--- config.mk ---
export PLATFORM = asap7
export DESIGN_NAME = id_ex_stage
export DESIGN_NICKNAME = d
export VERILOG_FILES = /design/src/rtl/id_ex_stage_pkg.sv /design/src/rtl/id_ex_stage_operand_fwd.sv /design/src/rtl/id_ex_stage.sv
export SDC_FILE = /design/constraint.sdc
export NUM_CORES = 1
export LEC_CHECK = 0
export ABC_AREA = 1
export BUFFER_PORTS_ARGS = -buffer_cell BUFx4_ASAP7_75t_R
export CORE_ASPECT_RATIO = 1.4
export CORE_MARGIN = 1
export CORE_UTILIZATION = 60
export CORNER = WC
export DETAILED_ROUTE_END_ITERATION = 10
export HOLD_SLACK_MARGIN = 15.0
export PLACE_DENSITY_LB_ADDON = 0.08
export SYNTH_ARGS = -nofsm -noshare
export SYNTH_HDL_FRONTEND = slang
export SYNTH_SLANG_ARGS = --single-unit
--- constraint.sdc ---
# times in ps, capacitances in fF
create_clock -name clk -period 1260 [get_ports clk]
set_input_delay 63 -clock clk [delete_from_list [all_inputs] [get_ports clk]]
set_output_delay 63 -clock clk [all_outputs]
set_load 1 [all_outputs]
--- src/rtl/id_ex_stage_pkg.sv ---
// Shared types for the decode->execute boundary: ALU op encoding, forward-select
// codes and the held instruction record.
package id_ex_stage_pkg;

   localparam int unsigned DW = 32;
   localparam int unsigned RW = 5;

   typedef enum logic [4:0] {
      ALU_ADD   = 5'd0,
      ALU_SUB   = 5'd1,
      ALU_AND   = 5'd2,
      ALU_OR    = 5'd3,
      ALU_XOR   = 5'd4,
      ALU_SLL   = 5'd5,
      ALU_SRL   = 5'd6,
      ALU_SRA   = 5'd7,
      ALU_SLT   = 5'd8,
      ALU_SLTU  = 5'd9,
      ALU_PASSB = 5'd10
   } alu_op_e;

   typedef enum logic [1:0] {
      FWD_RF  = 2'd0,
      FWD_EXM = 2'd1,
      FWD_WB  = 2'd2
   } fwd_sel_e;

   typedef struct packed {
      alu_op_e          op;
      logic [RW-1:0]    rs1;
      logic [RW-1:0]    rs2;
      logic [DW-1:0]    rs1_data;
      logic [DW-1:0]    rs2_data;
      logic [DW-1:0]    imm;
      logic [DW-1:0]    pc;
      logic [RW-1:0]    rd;
      logic             reg_write;
      logic             use_imm;
      logic             use_pc;
   } id_ex_t;

   // x0 is hardwired, so a write to it is never a forwarding source.
   function automatic logic fwd_hit(input logic we, input logic [RW-1:0] src_rd,
                                    input logic [RW-1:0] rs);
      return we && (src_rd == rs) && (rs != '0);
   endfunction

endpackage

--- src/rtl/id_ex_stage_operand_fwd.sv ---
// Combinational forwarding mux for one source operand: EX/MEM beats MEM/WB beats
// the held register-file value; x0 always reads as zero.
module id_ex_stage_operand_fwd
   import id_ex_stage_pkg::*;
#(
   parameter int unsigned DATA_WIDTH = DW,
   parameter int unsigned REG_ADDR_W = RW
) (
   input  logic [REG_ADDR_W-1:0] rs_i,
   input  logic [DATA_WIDTH-1:0] rs_data_i,
   input  logic [REG_ADDR_W-1:0] exm_rd_i,
   input  logic                  exm_we_i,
   input  logic [DATA_WIDTH-1:0] exm_result_i,
   input  logic [REG_ADDR_W-1:0] wb_rd_i,
   input  logic                  wb_we_i,
   input  logic [DATA_WIDTH-1:0] wb_result_i,
   output fwd_sel_e              sel_o,
   output logic [DATA_WIDTH-1:0] val_o
);

   always_comb begin
      sel_o = FWD_RF;
      val_o = rs_data_i;
      if (fwd_hit(exm_we_i, exm_rd_i, rs_i)) begin
         sel_o = FWD_EXM;
         val_o = exm_result_i;
      end else if (fwd_hit(wb_we_i, wb_rd_i, rs_i)) begin
         sel_o = FWD_WB;
         val_o = wb_result_i;
      end else if (rs_i == '0) begin
         val_o = '0;
      end
   end

endmodule

--- src/rtl/id_ex_stage.sv ---
// Decode->execute pipeline register with valid/ready handshake, flush, operand
// forwarding and imm/PC selection feeding a combinational ALU.
module id_ex_stage
   import id_ex_stage_pkg::*;
#(
   parameter int unsigned DATA_WIDTH = DW,
   parameter int unsigned REG_ADDR_W = RW
) (
   input  logic                  clk,
   input  logic                  rst,
   input  logic                  flush,
   input  logic                  in_valid,
   output logic                  in_ready,
   input  logic [4:0]            in_alu_op,
   input  logic [REG_ADDR_W-1:0] in_rs1,
   input  logic [REG_ADDR_W-1:0] in_rs2,
   input  logic [DATA_WIDTH-1:0] in_rs1_data,
   input  logic [DATA_WIDTH-1:0] in_rs2_data,
   input  logic [DATA_WIDTH-1:0] in_imm,
   input  logic                  in_use_imm,
   input  logic                  in_use_pc,
   input  logic [DATA_WIDTH-1:0] in_pc,
   input  logic [REG_ADDR_W-1:0] in_rd,
   input  logic                  in_reg_write,
   input  logic [REG_ADDR_W-1:0] exm_rd,
   input  logic                  exm_we,
   input  logic [DATA_WIDTH-1:0] exm_result,
   input  logic [REG_ADDR_W-1:0] wb_rd,
   input  logic                  wb_we,
   input  logic [DATA_WIDTH-1:0] wb_result,
   output logic                  out_valid,
   input  logic                  out_ready,
   output logic [4:0]            alu_op,
   output logic [DATA_WIDTH-1:0] alu_a,
   output logic [DATA_WIDTH-1:0] alu_b,
   output logic [REG_ADDR_W-1:0] out_rd,
   output logic                  out_reg_write,
   output logic [DATA_WIDTH-1:0] out_pc
);

   id_ex_t                held_q, held_d;
   logic                  valid_q, valid_d;
   logic                  accept, consume, stall;
   fwd_sel_e              sel_a, sel_b;
   logic [DATA_WIDTH-1:0] fwd_a, fwd_b;
   logic                  unused_sel;

   assign in_ready = !valid_q || out_ready;
   assign accept   = in_valid && in_ready && !flush;
   assign consume  = valid_q && out_ready;
   assign stall    = valid_q && !out_ready;

   always_ff @(posedge clk) begin
      if (rst) begin
         held_q  <= '0;
         valid_q <= 1'b0;
      end else begin
         held_q  <= held_d;
         valid_q <= valid_d;
      end
   end

   always_comb begin
      held_d  = held_q;
      valid_d = valid_q;
      if (flush) begin
         valid_d          = 1'b0;
         held_d.reg_write = 1'b0;
      end else if (accept) begin
         valid_d          = 1'b1;
         held_d.op        = alu_op_e'(in_alu_op);
         held_d.rs1       = in_rs1;
         held_d.rs2       = in_rs2;
         // Regfile is written and read in the same cycle; take the value being written.
         held_d.rs1_data  = fwd_hit(wb_we, wb_rd, in_rs1) ? wb_result : in_rs1_data;
         held_d.rs2_data  = fwd_hit(wb_we, wb_rd, in_rs2) ? wb_result : in_rs2_data;
         held_d.imm       = in_imm;
         held_d.pc        = in_pc;
         held_d.rd        = in_rd;
         held_d.reg_write = in_reg_write;
         held_d.use_imm   = in_use_imm;
         held_d.use_pc    = in_use_pc;
      end else begin
         if (consume) valid_d = 1'b0;
         // A WB retiring during a stall would otherwise vanish before we consume.
         if (stall) begin
            if (fwd_hit(wb_we, wb_rd, held_q.rs1)) held_d.rs1_data = wb_result;
            if (fwd_hit(wb_we, wb_rd, held_q.rs2)) held_d.rs2_data = wb_result;
         end
      end
   end

   id_ex_stage_operand_fwd #(.DATA_WIDTH(DATA_WIDTH), .REG_ADDR_W(REG_ADDR_W)) u_fwd_a (
      .rs_i         (held_q.rs1),
      .rs_data_i    (held_q.rs1_data),
      .exm_rd_i     (exm_rd),
      .exm_we_i     (exm_we),
      .exm_result_i (exm_result),
      .wb_rd_i      (wb_rd),
      .wb_we_i      (wb_we),
      .wb_result_i  (wb_result),
      .sel_o        (sel_a),
      .val_o        (fwd_a)
   );

   id_ex_stage_operand_fwd #(.DATA_WIDTH(DATA_WIDTH), .REG_ADDR_W(REG_ADDR_W)) u_fwd_b (
      .rs_i         (held_q.rs2),
      .rs_data_i    (held_q.rs2_data),
      .exm_rd_i     (exm_rd),
      .exm_we_i     (exm_we),
      .exm_result_i (exm_result),
      .wb_rd_i      (wb_rd),
      .wb_we_i      (wb_we),
      .wb_result_i  (wb_result),
      .sel_o        (sel_b),
      .val_o        (fwd_b)
   );

   assign unused_sel = ^{sel_a, sel_b};

   assign out_valid     = valid_q;
   assign alu_op        = held_q.op;
   assign alu_a         = held_q.use_pc  ? held_q.pc  : fwd_a;
   assign alu_b         = held_q.use_imm ? held_q.imm : fwd_b;
   assign out_rd        = held_q.rd;
   assign out_reg_write = held_q.reg_write;
   assign out_pc        = held_q.pc;

endmodule

==> results of run 1 <==
-- cell usage after synthesis --
cell type	instances
AND2x2	17
AND3x1	1
AND4x1	2
AO21x1	5
AOI211x1	14
AOI21x1	227
AOI22x1	7
BUFx2	164
BUFx3	13
BUFx4f	8
BUFx5	1
BUFx6f	3
DFFHQNx1	152
INVx1	201
INVx2	3
INVx3	2
INVx4	1
NAND2x1	203
NAND2x2	7
NAND3x1	46
NOR2x1	114
NOR2x2	3
NOR3x2	1
OA211x2	34
OA21x2	98
OAI21x1	172
OAI22x1	1
OR2x2	16
OR3x1	1
OR4x1	1
XNOR2x2	7
XOR2x2	13
-- worst reg2reg max path, stage delays in order, from the launching register on --
cell and delay, ps:
DFFHQNx1 109, NAND2x1 59, NOR3x2 81, NOR2x1 34, NAND2x1 18, BUFx3 91
AOI21x1 162, BUFx2 134, OAI21x1 46, AOI21x1 27, BUFx2 31
-- cells by family after synthesis --
family	after synthesis
AO/OA/AOI/OAI	558
AND/OR/NAND/NOR	412
buffers and inverters	396
flip-flops	152
XOR/XNOR	20
-- flip-flops by register name, summed over array words and instances, names as in the netlist --
signal,flops
alu_op,5
out_valid,1
out_pc,32
out_rd,5
held_q,108
out_reg_write,1
-- timing repair --
item | 4_1_cts | 5_1_grt
hold buffers | 265 | 34
endpoints found under the hold margin | 152 | 31
setup buffers | 0 | 0
-- power breakdown --
part	switching [W]	internal [W]	leakage, nW
registers	0.00000492	0.000123	419
logic	0.0000656	0.0000648	2490
clock network	0.0000474	0.0000809	133
total	0.000118	0.000269	3040
-- final timing paths --
| check | start | end | slack [ps] | depth (start not counted) |
|---|---|---|---|---|
| worst max-delay path | held_q[143]$_SDFFE_PP0P_ | alu_a[11] | 264 | 11 |
| worst min-delay path | in_rs1_data[16] | held_q[120]$_SDFFE_PP0P_ | 13 | 5 |
| worst max register to register | held_q[137]$_SDFFE_PP0P_ | held_q[80]$_SDFFE_PP0P_ | 446 | 10 |
| worst min register to register | out_rd[1]$_SDFFE_PP0P_ | out_rd[1]$_SDFFE_PP0P_ | 102 | 2 |
-- final cells by class --
class,count,area (sq um)
tap,148,4.316
timing repair buffer,662,58.38
fill,1429,57.07
multi-input combinational,990,108.0
clock buffer,28,6.065
sequential,152,44.35
inverter,207,9.302
clock inverter,4,0.5978
-- routing by layer --
| metal | vias up | global-route usage [%] | part of all wire [%] |
|---|---|---|---|
| M7 | - | 0 | 0 |
| M5 | 2 | 5.428 | 4.4 |
| M2 | 8246 | 37.96 | 32 |
| M4 | 203 | 5.619 | 13 |
| M6 | 0 | 0 | 0.038 |
| M1 | 5881 | - | - |
| M3 | 1212 | 35.46 | 50 |
-- through the flow --
step	utilization [%]	area (sq um)	total power [W]	hold WS (ps)	setup WS [ps]
floorplan	-	176.1	0.0002116	56.00	766.4
global placement	70.31	202.5	0.0002484	100.3	422.2
detailed placement	70.31	202.5	0.0002494	100.5	412.8
CTS	79.33	228.5	0.0003862	15.57	271.7
global route	80.19	231.0	0.0003982	15.05	230.1
finish	80.19	231.0	0.0003895	13.43	263.7
==> flow_summary.yaml, run 1 <==
status:
  status: "complete, no violations"
floorplan:
  fp.coreArea_sq_um: 288.1
  dieHeight_microns: 22.27
  die_area_sq_um: 366.9
  ios: 341
  rows: 74
  fp.dieW_microns: 16.48
  initial_core_util_pct: 61.13
pwr:
  p_per_area_mw_per_mm2: 1686
  ir_drop_mv: 1.063
  power.leakage_nw: 3038
timing:
  worst_pin_slew_ps: 285.1
  final-setup-viol-count: 0
  period_needed_ps: 996.3
  drv_slew: 0
  fin_setup_tns_ps: 0
  fmax_ghz: 1.004
  hold_viol: 0
  rsz0062_at_grt: "false"
  clock-skew-final_ps: 8.943
  max_slew_margin_pct: 10.90
  fin_crit_sh_pct: 79.07
placement:
  post-place-cells: 1860
  dp_hpwl_mm: 3.921
  io_buffers: 340
  place_congestion: 0.6167
yosys:
  synth-xor-area-share_pct: 1.821
  synth_fa_ha_area_share_pct: 0
  yosysTopAreaCellShare_pct: 25.17
  yosys_register_bits: 152
  synth_comb_area_leader: "compound AO/OA/AOI/OAI gates"
  syn-num-nets: 1770
  synth_compound_area_share_pct: 36.66
  synth_cells: 1538
  synth-seq-area-share_pct: 25.17
  yosysUniqueCellTypes: 32
  netlist_area_sq_um: 176.1
  yosysTopAreaCell: "DFFHQNx1"
  yosysWarningCount: 1
  syn_avg_cell_area_sq_um: 0.1145
  synth-simple-area-share_pct: 22.84
  synth_area_leaders: "DFFHQNx1, AOI21x1, OAI21x1"
global_routing:
  grt_overflow: 0
  grt_max_degree: 78
  grt_pass1_vias: 14330
  grt.total_usage_pct: 17.35
  grt_pass1_wl_mm: 7.942
clock_tree:
  clk_path_buf_depth: 2
  cts-root-buf: "BUFx4"
  cts_tree: "built"
  htreeDepth: 4
  clock_latency_ps: 131
  cts_resized: 0
  clkSinkCount: 152
  numCtsBuffers: 17
  path_clk_slew_ps: 26
job:
  maxCapViolCount: 0
final_layout:
  mostFrequentLayoutCell: "BUFx4"
  diodes: 0
  area_delta_synth_final_pct: 31.18
  final_cell_mix: "BUFx4, BUFx2, AOI21x1"
  drive_above_1_share_pct: 44.15
  nNetsFinal: 2262
  final_cells: 2191
worst_setup_path:
  crit_type: "reg2out"
  path_common_cell: "OAI21x1"
  cpPeakStageDelay_ps: 121
  path_max_fanout: 24
  cp_slowest_cell: "BUFx3"
  crit_chain: "NAND3x1 > NOR2x2 > INVx2 > NAND2x1 > INVx1 > NAND2x2 > BUFx3 > OAI21x1 > NOR2x1 > OAI21x1 > BUFx4"
  crit_buf_inv: 4
  worst_setup_path_end_kind: "output port"
  critPathLaunchType: "flip-flop"
  arrival_ps: 933
  required_ps: 1197
  path_delay_family: "simple AND/OR/NAND/NOR gates"
detailed_routing:
  vias: 15540
  drc: 0
  ant_nets: 0
  totalWireLength_mm: 5.301
  drt_iter0_drc: 198
  routed_via_density: 7.094
  m3_wirelength_mm: 2.641
  m4_length_microns: 710
  wl_per_cell_microns: 2.419
  wl_m2_mm: 1.710
  firstDrtPassIters: 4
worst_hold_path:
  min_path_type: "in2reg"
(Power assumes the default switching activity.)
==> run 2: changes to the inputs <==
--- a/config.mk
+++ b/config.mk
@@ -9,7 +9,7 @@
 export BUFFER_PORTS_ARGS = -buffer_cell BUFx4_ASAP7_75t_R
 export CORE_ASPECT_RATIO = 1.4
 export CORE_MARGIN = 1
-export CORE_UTILIZATION = 60
+export CORE_UTILIZATION = 50
 export CORNER = WC
 export DETAILED_ROUTE_END_ITERATION = 10
 export HOLD_SLACK_MARGIN = 15.0
==> constraint.sdc (replaced) <==
# times in ps, capacitances in fF
create_clock -name clk -period 810 [get_ports clk]
set_input_delay 40.5 -clock clk [delete_from_list [all_inputs] [get_ports clk]]
set_output_delay 40.5 -clock clk [all_outputs]
set_load 1 [all_outputs]
==> run 2 against run 1 <==
  * First-iteration DRC count decreased by 14%
  * Power increased by 64%
  * Hold slack improved by 5.0 ps
  * Highest routed layer is now M5
  * Routed wire length increased by 6.8%
==> flow_summary.yaml, run 2 (synthesized netlist as in run 1, its figures left out) <==
worst_setup_path:
  worst_setup_path_end_kind: "output port"
  r2r_slack_ps: 164
  r2r-start: "held_q[137]$_SDFFE_PP0P_"
  crit_type: "reg2out"
  path_max_fanout: 19
  regToRegEndpoint: "held_q[93]$_SDFFE_PP0P_"
  arrival_ps: 735
  critPathLaunchType: "flip-flop"
  worst_r2r_path_depth: 10
  required_ps: 770
timing:
  final-setup-viol-count: 0
  fin_setup_tns_ps: 0
  fin_ws_ps: 34.27
  max_slew_margin_pct: 15.29
  clock-skew-final_ps: 8.881
  hold_viol: 0
  worst_pin_slew_ps: 271.1
  rsz0062_at_grt: "false"
  fmax_ghz: 1.289
  period_needed_ps: 775.7
  drv_slew: 0
  fin_crit_sh_pct: 95.77
global_routing:
  grt_pass1_wl_mm: 8.385
  grt_overflow: 0
  grt_pass1_vias: 14690
  grt_util_m4_pct: 4.529
  grt.total_usage_pct: 15.71
  grt_max_degree: 105
  grtUsagem2_pct: 30.96
  grt-busiest-layer: "M3"
  use_m3_pct: 35.62
placement:
  placed_cell_area_sq_um: 203.4
  io_buffers: 340
  post-place-ws_ps: 175.0
  place_congestion: 0.6144
  dp_hpwl_mm: 4.287
final_layout:
  top_register: "held_q"
  nNetsFinal: 2293
  postLayoutCellArea_sq_um: 235.3
  mostFrequentLayoutCell: "BUFx4"
  largest_register_ffs: 108
  area_delta_synth_final_pct: 33.61
  final_cell_mix: "BUFx4, BUFx2, AOI21x1"
  drive_above_1_share_pct: 44.99
  diodes: 0
clock_tree:
  path_clk_slew_ps: 21
  hold_buffers: 321
  cts_resized: 0
  numCtsBuffers: 17
  cts-root-buf: "BUFx8"
  cts_tree: "built"
  clock_latency_ps: 117
  clk_path_buf_depth: 2
  postCtsSetupBuffers: 0
  htreeDepth: 4
  clkSinkCount: 152
detailed_routing:
  drt_iter0_drc: 170
  m3_wirelength_mm: 3.049
  m4_length_microns: 549
  wl_per_cell_microns: 2.531
  ant_nets: 0
  firstDrtPassIters: 4
  routed_via_density: 6.910
  drc: 0
  totalWireLength_mm: 5.660
  vias: 15450
  wl_m2_mm: 1.823
pwr:
  switching_share_pct: 31.54
  switching_power_w: 0.0002011
  power.total_w: 0.0006376
  intPower_w: 0.0004334
  ir_drop_mv: 1.972
  p_per_area_mw_per_mm2: 2710
  seqPwrFrac_pct: 31.3
  power_frac_clock_pct: 35.9
  p_comb_share_pct: 32.8
  power.leakage_nw: 3104
floorplan:
  fp.coreArea_sq_um: 346.0
  dieHeight_microns: 24.20
  ios: 341
  rows: 81
  die_area_sq_um: 432.3
  initial_core_util_pct: 50.89
  fp.dieW_microns: 17.86
status:
  status: "complete, no violations"
worst_hold_path:
  min_path_type: "in2reg"
  min_path_cells: 4
  hold_end: "held_q[142]$_SDFFE_PP0P_"
  hold_start: "in_rs1[1]"
job:
  maxCapViolCount: 0
## run 2: worst max-delay path by stage
stage                        startpoint         to  slack (ps)  cells after the start
2_1_floorplan  held_q[137]$_SDFFE_PP0P_  alu_b[13]         339                      9
3_3_place_gp   held_q[143]$_SDFFE_PP0P_  alu_a[15]         179                     11
3_5_place_dp   held_q[143]$_SDFFE_PP0P_  alu_a[17]         175                     11
4_1_cts        held_q[141]$_SDFFE_PP0P_  alu_a[17]          49                     11
5_1_grt        held_q[141]$_SDFFE_PP0P_  alu_a[17]          15                     11
6_report       held_q[143]$_SDFFE_PP0P_  alu_a[17]          34                     11
## run 2: cell type report
type / instances / area, sq um
Fill cell: 1926 / 110.7
Multi-Input combinational cell: 990 / 108.0
Timing Repair Buffer: 693 / 60.94
Sequential cell: 152 / 44.35
Inverter: 207 / 9.302
Clock buffer: 20 / 6.299
Tap cell: 162 / 4.724
Clock inverter: 12 / 1.677
## run 2: power by group through the flow
| stage | combinational (W) | clock, W | sequential, W |
|---|---|---|---|
| 2_1_floorplan | 0.000125 | 0 | 0.000203 |
| 3_3_place_gp | 0.000184 | 0 | 0.000204 |
| 3_5_place_dp | 0.000185 | 0 | 0.000205 |
| 4_1_cts | 0.000207 | 0.000230 | 0.000200 |
| 5_1_grt | 0.000217 | 0.000236 | 0.000200 |
| 6_report | 0.000209 | 0.000229 | 0.000200 |
## run 2: critical path, cell delays in order, from the launching register on
cell      delay [ps]
DFFHQNx1         111
NAND3x1           34
NOR2x2            74
INVx2             30
NAND2x1           33
INVx1             26
NAND2x2           92
BUFx6f            82
OAI21x1           29
NOR2x1            26
OAI21x1           18
BUFx4             44
## run 2: stage by stage
| step | utilization (%) | instances | hold WS [ps] |
|---|---|---|---|
| after floorplan | - | 1538 | 33.50 |
| after global placement | 58.78 | 1876 | 85.87 |
| after detailed placement | 58.78 | 1876 | 85.19 |
| after CTS | 67.85 | 2229 | 15.05 |
| after global routing | 68.00 | 2236 | 17.70 |
| final | 68.00 | 2236 | 18.42 |
## run 2: per-layer routing
layer | share of wire (%) | up-vias
M2 | 32 | 8376
M6 | 0 | 0
M1 | - | 5943
M4 | 9.7 | 168
M7 | 0 | -
M5 | 4.2 | 0
M3 | 54 | 963
==> run 3: changes to the inputs <==
--- a/config.mk
+++ b/config.mk
@@ -9,8 +9,9 @@
 export BUFFER_PORTS_ARGS = -buffer_cell BUFx4_ASAP7_75t_R
 export CORE_ASPECT_RATIO = 1.4
 export CORE_MARGIN = 1
-export CORE_UTILIZATION = 50
+export CORE_UTILIZATION = 56
 export CORNER = WC
+export CTS_CLUSTER_SIZE = 30
 export DETAILED_ROUTE_END_ITERATION = 10
 export HOLD_SLACK_MARGIN = 15.0
 export PLACE_DENSITY_LB_ADDON = 0.08
==> constraint.sdc (replaced) <==
# times in ps, capacitances in fF
create_clock -name clk -period 847 [get_ports clk]
set_input_delay 42.35 -clock clk [delete_from_list [all_inputs] [get_ports clk]]
set_output_delay 42.35 -clock clk [all_outputs]
set_load 1 [all_outputs]
==> run 3 against run 2 <==
  * Non-clock buffer count up 104
  * Clock power decreased by 20%
  * Clock skew down 0.44 ps
  * Sequential share of layout area decreased by 0.45 points
  * First-iteration DRC count increased by 72%
  * Combinational power fell by 2%
  * Flip-flop and latch count did not move
  * Critical endpoint is now alu_a[2]
  * Largest cell class unchanged
  * Largest power group is now combinational logic
==> flow_summary.yaml, run 3 (synthesized netlist as in run 1, its figures left out) <==
final_layout:
  nNetsFinal: 2397
  area_delta_synth_final_pct: 36.89
  nFillCells: 1584
  drive_above_1_share_pct: 47.61
  final_cell_mix: "BUFx2, BUFx4, AOI21x1"
  largest_register_ffs: 108
  regArea_sq_um: 44.37
  top_register: "held_q"
  postLayoutCellArea_sq_um: 241.1
  mostFrequentLayoutCell: "BUFx2"
  diodes: 0
  multiInputGateArea_sq_um: 108.0
worst_setup_path:
  cp_slowest_cell: "NOR2x1"
  regToRegEndpoint: "held_q[92]$_SDFFE_PP0P_"
  r2r_slack_ps: 199
  arrival_ps: 739
  cpPeakStageDelay_ps: 120
  path_delay_family: "simple AND/OR/NAND/NOR gates"
  r2r-start: "held_q[136]$_SDFFE_PP0P_"
  crit_chain: "NAND3x1 > NOR2x2 > INVx2 > NAND2x1 > NOR2x1 > BUFx2 > AOI21x1 > AOI21x1 > BUFx4"
  path_max_fanout: 14
  required_ps: 805
  worst_setup_path_end_kind: "output port"
  path_common_cell: "AOI21x1"
  crit_type: "reg2out"
  critPathLaunchType: "flip-flop"
  crit_buf_inv: 3
  worst_r2r_path_depth: 12
detailed_routing:
  totalWireLength_mm: 5.531
  m3_wirelength_mm: 2.836
  ant_nets: 0
  drc: 0
  routed_via_density: 6.905
  drt_iter0_drc: 292
  vias: 16100
  wl_m2_mm: 1.796
  highest_layer: "M6"
  firstDrtPassIters: 4
  m4_length_microns: 631
  wl_per_cell_microns: 2.372
timing:
  fin_ws_ps: 65.31
  fin_setup_tns_ps: 0
  clock-skew-final_ps: 8.439
  hold_viol: 0
  max_slew_margin_pct: 16.30
  period_needed_ps: 781.7
  final-setup-viol-count: 0
  fmax_ghz: 1.279
  drv_slew: 0
  rsz0062_at_grt: "false"
  timing.hold.ws_ps: 17.88
  fin_crit_sh_pct: 92.29
  worst_pin_slew_ps: 267.8
placement:
  place_congestion: 0.6281
  placed_cell_area_sq_um: 203.3
  dp_hpwl_mm: 4.006
  io_buffers: 340
  post-place-ws_ps: 217.3
clock_tree:
  cts_tree: "built"
  clock_latency_ps: 131
  clk_path_buf_depth: 2
  htreeDepth: 4
  clkSinkCount: 152
  path_clk_slew_ps: 26
  numCtsBuffers: 17
  cts-root-buf: "BUFx4"
floorplan:
  ios: 341
  fp.coreArea_sq_um: 311.0
  fp.dieW_microns: 16.99
  rows: 77
  die_area_sq_um: 390.4
  initial_core_util_pct: 56.63
  dieHeight_microns: 22.98
global_routing:
  grt_pass1_vias: 14870
  grt.total_usage_pct: 16.80
  grt_max_degree: 84
  grt_pass1_wl_mm: 8.124
  grt_overflow: 0
pwr:
  ir_drop_mv: 1.334
  power.leakage_nw: 3185
  power.total_w: 0.0005796
  p_per_area_mw_per_mm2: 2404
worst_hold_path:
  min_path_type: "in2reg"
  hold_start: "in_rs1_data[17]"
  hold_end: "held_q[121]$_SDFFE_PP0P_"
  min_path_cells: 6
status:
  status: "complete, no violations"
job:
  maxCapViolCount: 0
## run 3: layout make-up
type / count / share of cell area (%)
Clock buffer: 22 / 2.111
Sequential cell: 152 / 18.40
Multi-Input combinational cell: 990 / 44.80
Inverter: 207 / 3.859
Tap cell: 154 / 1.863
Clock inverter: 10 / 0.5504
Timing Repair Buffer: 797 / 28.41
## run 3: where the power goes
part	switching, W	internal (W)
Sequential	0.00000747	0.000183
Clock	0.0000763	0.000107
Combinational	0.000100	0.000103
## run 3: worst register-to-register path, stage delays in order (launching register included)
cell and delay, ps:
DFFHQNx1 111, NAND2x1 44, INVx1 33, NAND2x2 21, NAND2x1 24, NOR2x1 17, BUFx5 70, OAI21x1 34
BUFx3 109, AOI21x1 76, BUFx2 42, AOI21x1 17, BUFx2 31
## run 3: worst max-delay path by stage
stage | from | end | slack, ps | depth (start not counted)
detailed placement | held_q[144]$_SDFFE_PP0P_ | alu_a[2] | 217 | 9
global route | held_q[144]$_SDFFE_PP0P_ | alu_a[5] | 42 | 9
CTS | held_q[144]$_SDFFE_PP0P_ | alu_a[2] | 74 | 9
global placement | held_q[143]$_SDFFE_PP0P_ | alu_a[13] | 230 | 10
finish | held_q[144]$_SDFFE_PP0P_ | alu_a[2] | 65 | 9
floorplan | held_q[137]$_SDFFE_PP0P_ | alu_b[13] | 374 | 9
## run 3: through the flow
step                      utilization [%]  instances
after global routing                77.52       2332
after global placement              65.38       1870
final                               77.52       2332
after CTS                           76.39       2284
after floorplan                         -       1538
after detailed placement            65.38       1870
## run 3: repair_timing
action / 4_1_cts / 5_1_grt
setup buffers: 0 / 0
hold buffers: 382 / 48
hold endpoints to repair: 152 / 42
gates resized for setup: 0 / 0
## run 3: metal layers
metal | up-vias | GRT usage, %
M6 | 0 | 0
M4 | 188 | 4.626
M3 | 1147 | 35.64
M7 | - | 0
M5 | 2 | 6.117
M2 | 8614 | 35.11
M1 | 6151 | -
